### config.mk
export PLATFORM = ihp-sg13g2
export DESIGN_NAME = shared_ram_arbiter
export DESIGN_NICKNAME = d
export VERILOG_FILES = /design/src/rtl/shared_ram_arbiter.sv
export SDC_FILE = /design/constraint.sdc
export NUM_CORES = 1
export LEC_CHECK = 0
export ABC_AREA = 1
export BUFFER_PORTS_ARGS = -buffer_cell sg13g2_buf_2
export CAP_MARGIN = 20
export CELL_PAD_IN_SITES_DETAIL_PLACEMENT = 0
export CELL_PAD_IN_SITES_GLOBAL_PLACEMENT = 1
export CORE_MARGIN = 25
export CORE_UTILIZATION = 38
export DETAILED_ROUTE_END_ITERATION = 6
export GPL_TIMING_DRIVEN = 1
export PLACE_DENSITY = 0.91
export SYNTH_ARGS = -nofsm -noshare
export SYNTH_HDL_FRONTEND = slang
export SYNTH_SLANG_ARGS = --single-unit
### constraint.sdc
create_clock -name clk -period 1.9 [get_ports clk]
set_input_delay 0.285 -clock clk [delete_from_list [all_inputs] [get_ports clk]]
set_output_delay 0.285 -clock clk [all_outputs]
set_load 0.005 [all_outputs]
### src/rtl/shared_ram_arbiter.sv
// Round-robin arbiter serialising core requests onto one single-port RAM.
// state  | meaning
// IDLE   | waiting for a request; winner is registered onto mem_* on the grant edge
// ACCESS | RAM sees stable mem_*; its negedge read lands in mem_dataOut
// ACK    | ack one-hot on grant_id, dataOut valid
module shared_ram_arbiter #(
  parameter int N_CORES    = 4,
  parameter int WIDTH      = 12,
  parameter int DEPTH      = 256,
  parameter int ADDR_WIDTH = $clog2(DEPTH),
  parameter int IDX_WIDTH  = $clog2(N_CORES)
) (
  input  logic                          clk,
  input  logic                          rst,
  input  logic [N_CORES-1:0]            req,
  input  logic [N_CORES-1:0]            wrEn,
  input  logic [N_CORES*ADDR_WIDTH-1:0] addr,
  input  logic [N_CORES*WIDTH-1:0]      dataIn,
  output logic [N_CORES-1:0]            ack,
  output logic [WIDTH-1:0]              dataOut,
  output logic                          busy,
  output logic [IDX_WIDTH-1:0]          grant_id,
  output logic                          mem_wrEn,
  output logic [ADDR_WIDTH-1:0]         mem_addr,
  output logic [WIDTH-1:0]              mem_dataIn,
  input  logic [WIDTH-1:0]              mem_dataOut
);

  localparam logic [1:0] IDLE   = 2'd0;
  localparam logic [1:0] ACCESS = 2'd1;
  localparam logic [1:0] ACK    = 2'd2;

  logic [1:0]            r_state;
  logic [IDX_WIDTH-1:0]  r_ptr;
  logic [IDX_WIDTH-1:0]  r_grant_id;
  logic [N_CORES-1:0]    r_ack;
  logic [WIDTH-1:0]      r_data_out;
  logic                  r_busy;
  logic                  r_mem_wr_en;
  logic [ADDR_WIDTH-1:0] r_mem_addr;
  logic [WIDTH-1:0]      r_mem_data_in;

  logic                  w_any;
  logic                  w_hit_hi;
  logic                  w_hit_lo;
  logic [IDX_WIDTH-1:0]  w_win_hi;
  logic [IDX_WIDTH-1:0]  w_win_lo;
  logic [IDX_WIDTH-1:0]  w_winner;
  logic [IDX_WIDTH-1:0]  w_next_ptr;
  logic                  w_sel_wr_en;
  logic [ADDR_WIDTH-1:0] w_sel_addr;
  logic [WIDTH-1:0]      w_sel_data;

  // Two passes: lowest requester at or above ptr, else lowest one below it.
  always_comb begin
    w_hit_hi = 1'b0;
    w_hit_lo = 1'b0;
    w_win_hi = '0;
    w_win_lo = '0;
    for (int i = N_CORES - 1; i >= 0; i--) begin
      if (req[i]) begin
        if (IDX_WIDTH'(i) >= r_ptr) begin
          w_hit_hi = 1'b1;
          w_win_hi = IDX_WIDTH'(i);
        end else begin
          w_hit_lo = 1'b1;
          w_win_lo = IDX_WIDTH'(i);
        end
      end
    end
  end

  assign w_any      = w_hit_hi | w_hit_lo;
  assign w_winner   = w_hit_hi ? w_win_hi : w_win_lo;
  assign w_next_ptr = (w_winner == IDX_WIDTH'(N_CORES - 1)) ? '0 : w_winner + 1'b1;

  always_comb begin
    w_sel_wr_en = 1'b0;
    w_sel_addr  = '0;
    w_sel_data  = '0;
    for (int i = 0; i < N_CORES; i++) begin
      if (w_winner == IDX_WIDTH'(i)) begin
        w_sel_wr_en = wrEn[i];
        w_sel_addr  = addr[i*ADDR_WIDTH +: ADDR_WIDTH];
        w_sel_data  = dataIn[i*WIDTH +: WIDTH];
      end
    end
  end

  always_ff @(posedge clk) begin
    if (rst) begin
      r_state       <= IDLE;
      r_ptr         <= '0;
      r_grant_id    <= '0;
      r_ack         <= '0;
      r_data_out    <= '0;
      r_busy        <= 1'b0;
      r_mem_wr_en   <= 1'b0;
      r_mem_addr    <= '0;
      r_mem_data_in <= '0;
    end else begin
      case (r_state)
        IDLE: begin
          if (w_any) begin
            r_mem_wr_en   <= w_sel_wr_en;
            r_mem_addr    <= w_sel_addr;
            r_mem_data_in <= w_sel_data;
            r_grant_id    <= w_winner;
            r_ptr         <= w_next_ptr;
            r_busy        <= 1'b1;
            r_state       <= ACCESS;
          end else begin
            r_mem_wr_en   <= 1'b0;
          end
        end
        ACCESS: begin
          // On a write this captures the word being overwritten.
          r_data_out  <= mem_dataOut;
          r_ack       <= {{(N_CORES-1){1'b0}}, 1'b1} << r_grant_id;
          r_mem_wr_en <= 1'b0;
          r_state     <= ACK;
        end
        ACK: begin
          r_ack   <= '0;
          r_busy  <= 1'b0;
          r_state <= IDLE;
        end
        default: begin
          r_ack   <= '0;
          r_busy  <= 1'b0;
          r_state <= IDLE;
        end
      endcase
    end
  end

  assign ack        = r_ack;
  assign dataOut    = r_data_out;
  assign busy       = r_busy;
  assign grant_id   = r_grant_id;
  assign mem_wrEn   = r_mem_wr_en;
  assign mem_addr   = r_mem_addr;
  assign mem_dataIn = r_mem_data_in;

endmodule
==> results of run 1 <==
## report_power, final
| group | switching, uW | internal [uW] |
|---|---|---|
| combinational | 375 | 287 |
| sequential | 46.9 | 1410 |
| clock | 211 | 180 |
| total | 633 | 1880 |
## routing by layer
metal   track usage, %  routed length (um)  part of all wire, %
Metal4          0.1723                 214                  1.5
Metal3           13.87                7783                   55
Metal5               0                   0                    0
Metal2           14.30                6229                   44
## cell usage after synthesis (all sizes together)
master   n  area, um2
nor3     4      43.55
nand3   62      562.5
buf     22      295.7
dfrbpq  44       2156
a21oi   37      406.4
nor2    34      254.0
tiehi    1      7.258
nand2b   1      9.072
a22oi    1      10.85
inv     28      159.7
and2     1      9.072
o21ai   36      326.6
nor2b   21      197.8
nand2   49      391.9
## worst max path at each step
stage,start,endpoint,slack (ns)
after floorplan,req[1],mem_addr[1],0.80
after global placement,req[2],mem_addr[3],0.39
after detailed placement,req[2],mem_dataIn[4],0.34
after CTS,r_ptr[1],mem_dataIn[0],0.42
after global routing,r_ptr[1],mem_addr[7],0.26
final,r_ptr[1],mem_dataIn[0],0.42
## area by class of cell
class / count / area share (%)
clock buffer: 9 / 2.001
clock inverter: 4 / 0.3335
inverter: 28 / 2.446
multi-input combinational: 246 / 33.88
sequential: 44 / 33.02
tie: 44 / 4.892
timing repair buffer: 173 / 23.43
## worst max-delay path: stages, from the launching register on
cell and delay (ns):
dfrbpq_1 0.22, nand2_2 0.05, nand2_2 0.06, nand2_1 0.04
nand2_1 0.06, nand2_2 0.05, nand2_2 0.14, nor2_2 0.22
buf_1 0.27, a21oi_2 0.10, nor2b_1 0.09, nor2_1 0.06
## cells by family after synthesis
logic type	share of synthesized area, %
other	0.1503
DFF	44.63
and+or+nand+nor	30.39
AOI/OAI and AO/OA	15.40
buffers and inverters	9.429
## through the flow
stage	util [%]	hold slack [ns]	total power, uW
floorplan	-	0.2734	1891
global route	53.25	0.2568	2638
global placement	52.01	0.2754	2120
finish	53.25	0.2635	2510
detailed placement	52.01	0.2804	2135
CTS	53.25	0.2556	2520
## sequential cells by signal, indices dropped and copies added, names as in the netlist
signal,cells
r_ptr,2
mem_dataIn,12
grant_id,2
mem_wrEn,1
busy,1
ack,4
mem_addr,8
r_state,2
dataOut,12
==> results_dict.tcl, run 1 <==
set metrics [dict create \
    grt_pass1_vias 2963 \
    start_util_pct 39.40 \
    cp-end-kind "register" \
    finalWorstSetupSlack_ns 0.4248 \
    r2r_setup_slack_ns 0.42 \
    area_delta_synth_final_pct 35.16 \
    core_um2 12260 \
    crit_type "register to register" \
    leakagePower_uw 0.3876 \
    postCtsSetupBuffers 0 \
    clk_pin_slew_worst_paths_ns 0.05 \
    hold_class "primary input to register" \
    cp.arrival_ns 1.59 \
    detail_route.wl_per_cell_um 25.96 \
    dpl.cell_count 535 \
    synthCells 341 \
    min_to "dataOut[10]" \
    h-tree-depth 3 \
    hold_buffers 0 \
    vias 2802 \
    min_period_ns 1.475 \
    relSlewSlack_pct 88.58 \
    finalMaxSlewViolations 0 \
    drt-total-wl_um 14230 \
    dpl_cell_area_um2 6376 \
    layout.nets 648 \
    layout_commonest_cell "buf_2" \
    hold_depth 3 \
    grt_max_degree 9 \
    die-height_um 162.7 \
    ctsRootBufferMaster "buf_4" \
    drtAntennaViolNets 0 \
    viasPerCell 5.113 \
    overflow 0 \
    syn_area_per_cell_um2 14.16 \
    cts_made_buffers 9 \
    r2r_end "mem_dataIn[0]" \
    antennaDiodeCount 0 \
    synth_cell_types 23 \
    grt_pass1_wl_um 20300 \
    tritoncts "built" \
    max_freq_mhz 677.9 \
    die_w_um 162.7 \
    first_pass_iters 4 \
    worst_pin_slew_ns 0.2863 \
    regArea_um2 2156 \
    taps 0 \
    num_rows 29 \
    fin_skew_ns 0.007225 \
    drive_gt1_share_pct 33.58 \
    peakVddDrop_mv 5.607 \
    cts_num_sinks 44 \
    drc 0 \
    clock_path_buffers 2 \
    rsz0062_at_grt "no" \
    io_pins 142 \
    antenna_found_initial 0 \
    dieArea_um2 26480 \
    cp_max_fo 8 \
    drtIter0Drc 104 \
    insertion_delay_ns 0.23 \
    synth.yosys.seq_area_share_pct 44.63 \
    outcome "finished, final reports clean" \
    final_area_um2 6528 \
    place_hpwl_um 12050 \
    timing.rr.start "r_ptr[1]" \
    netlist_area_um2 4830 \
    min-delay-start "mem_dataOut[10]" \
    fin_setup_tns_ns 0 \
    final_cell_mix "142 x buf_2, 62 x nand3_1, 44 x dfrbpq_1, 44 x tiehi, 39 x nand2_1" \
    track_usage_pct 7.096 \
    multi_input_area_um2 2212 \
    place_congestion 0.6120 \
    fin_crit_sh_pct 77.64 \
    synth_seq_cells 44 \
    dp_slack_ns 0.3393 \
    maxCapViolations 0 \
    synth-warning-count 1 \
    required_ns 2.01 \
    fin_cells 548 \
    fillers 745 \
    cts_resized 0 \
    p_per_area_nw_per_um2 384.5 \
    cp-start-kind "register" \
    hold_viol_final 0 \
    drv_fanout 0 \
    worst_r2r_path_depth 11 \
    place.port_buffers 141 \
    setup_viol 0 \
]
Power figures use the tool's default switching activity.
==> inputs of run 2 (changes only) <==
--- a/config.mk
+++ b/config.mk
@@ -11,10 +11,10 @@
 export CELL_PAD_IN_SITES_DETAIL_PLACEMENT = 0
 export CELL_PAD_IN_SITES_GLOBAL_PLACEMENT = 1
 export CORE_MARGIN = 25
-export CORE_UTILIZATION = 38
+export CORE_UTILIZATION = 36
 export DETAILED_ROUTE_END_ITERATION = 6
 export GPL_TIMING_DRIVEN = 1
-export PLACE_DENSITY = 0.91
+export PLACE_DENSITY = 0.87
 export SYNTH_ARGS = -nofsm -noshare
 export SYNTH_HDL_FRONTEND = slang
 export SYNTH_SLANG_ARGS = --single-unit
==> constraint.sdc (replaced) <==
create_clock -name clk -period 1.4 [get_ports clk]
set_input_delay 0.21 -clock clk [delete_from_list [all_inputs] [get_ports clk]]
set_output_delay 0.21 -clock clk [all_outputs]
set_load 0.005 [all_outputs]
==> run 2 against run 1 <==
Against the previous run: sequential power rose by 36%; final cell count rose by 2.4%; power rose by 38%; global-route usage fell by 0.40 points; non-clock buffer count rose by 13; critical path depth fell by 1; first-iteration DRC count rose by 27%; flip-flop and latch count did not move; critical path type unchanged; largest cell class unchanged.
==> results_dict.tcl, run 2 (synthesis results as in run 1) <==
set metrics [dict create \
    finalMaxSlewViolations 0 \
    fillers 796 \
    cp-start-kind "register" \
    first_pass_iters 4 \
    layout.nets 661 \
    vias 2860 \
    core_um2 13060 \
    leakagePower_uw 0.4313 \
    drive_gt1_share_pct 35.29 \
    h-tree-depth 3 \
    outcome "finished, final reports clean" \
    die_w_um 165.8 \
    relSlewSlack_pct 91.02 \
    p_per_area_nw_per_um2 517.3 \
    grtUsagemetal3_pct 12.42 \
    cp.arrival_ns 1.40 \
    ctsRootBufferMaster "buf_4" \
    drv_fanout 0 \
    cts_made_buffers 9 \
    hold_class "primary input to register" \
    grt_pass1_wl_um 20540 \
    antenna_found_initial 0 \
    antennaDiodeCount 0 \
    viasPerCell 5.098 \
    grt_max_degree 9 \
    grt_pass1_vias 2938 \
    insertion_delay_ns 0.22 \
    grt_util_metal2_pct 14.52 \
    fin_setup_tns_ns 0 \
    peakVddDrop_mv 4.583 \
    rsz0062_at_grt "no" \
    max_freq_mhz 774.2 \
    cp_max_fo 8 \
    fin_crit_sh_pct 92.26 \
    power_uw 3457 \
    final_cell_mix "153 x buf_2, 62 x nand3_1, 44 x dfrbpq_1, 44 x tiehi, 39 x nand2_1" \
    drt-total-wl_um 14170 \
    required_ns 1.50 \
    worst_pin_slew_ns 0.2251 \
    cts_num_sinks 44 \
    taps 0 \
    min_period_ns 1.292 \
    drtAntennaViolNets 0 \
    busiest_layer "Metal2" \
    hold_viol_final 0 \
    tritoncts "built" \
    detail_route.wl_per_cell_um 25.26 \
    die-height_um 165.8 \
    dieArea_um2 27500 \
    cp-end-kind "register" \
    clk_pin_slew_worst_paths_ns 0.05 \
    setup_viol 0 \
    fin_skew_ns 0.005260 \
    layout_commonest_cell "buf_2" \
    hold_buffers 0 \
    area_delta_synth_final_pct 38.35 \
    place_congestion 0.5936 \
    track_usage_pct 6.695 \
    place.port_buffers 141 \
    drc 0 \
    num_rows 30 \
    io_pins 142 \
    clock_path_buffers 2 \
    maxCapViolations 0 \
    grt_use_metal4_pct 0 \
    drtIter0Drc 132 \
    place_hpwl_um 12000 \
    crit_type "register to register" \
    overflow 0 \
    start_util_pct 36.97 \
]
[run 2: worst max-delay path: stages (launching register included)]
cell and delay, ns:
dfrbpq_1 0.23, inv_2 0.05, nor3_2 0.08, nand3_1 0.15
nand2_2 0.13, buf_2 0.14, buf_2 0.13, nand3_1 0.09
nand3_1 0.07, nor2b_1 0.04, nor2_1 0.06
[run 2: where the power goes]
group / total [uW] / switching, uW / internal (uW)
Combinational: 955 / 518 / 437
Clock: 526 / 281 / 245
Sequential: 1980 / 62.1 / 1910
Total: 3460 / 861 / 2600
[run 2: area by class of cell]
| cell class | instances | area, um2 | share of cell area (%) |
|---|---|---|---|
| Timing Repair Buffer | 186 | 1684 | 25.20 |
| Clock inverter | 4 | 21.77 | 0.3258 |
| Inverter | 28 | 159.7 | 2.389 |
| Clock buffer | 9 | 130.6 | 1.955 |
| Tie cell | 44 | 319.3 | 4.779 |
| Sequential cell | 44 | 2156 | 32.26 |
| Multi-Input combinational cell | 246 | 2212 | 33.10 |
[run 2: through the flow]
step	worst slack [ns]	hold slack, ns	cells	util (%)	cell area (um2)
6_report	0.1083	0.1930	561	51.15	6682
4_1_cts	0.01820	0.1801	554	50.69	6623
5_1_grt	0.004633	0.1792	561	51.15	6682
3_5_place_dp	0.01416	0.2810	541	49.53	6470
2_1_floorplan	0.3724	0.2734	384	-	5142
3_3_place_gp	0.08795	0.2755	541	49.53	6470
[run 2: repair_timing]
item,in CTS,in global routing
resized for setup,0,4
setup endpoints to repair,0,14
setup buffers,0,7
[run 2: routing by layer]
layer | vias up | wire length, um | part of all wire, %
Metal1 | 1558 | - | -
Metal2 | 1252 | 6472 | 46
Metal3 | 50 | 7369 | 52
Metal4 | 0 | 331 | 2.3
Metal5 | - | 0 | 0
[run 2: worst paths after layout]
| path | start | endpoint | slack [ns] | cells after the start |
|---|---|---|---|---|
| hold reg to reg | dataOut[1] | dataOut[1] | 0.29 | 2 |
| hold / removal | mem_dataOut[1] | dataOut[1] | 0.19 | 3 |
| setup reg to reg | r_ptr[1] | mem_dataIn[8] | 0.11 | 10 |
| setup / recovery | r_ptr[1] | mem_dataIn[8] | 0.11 | 10 |
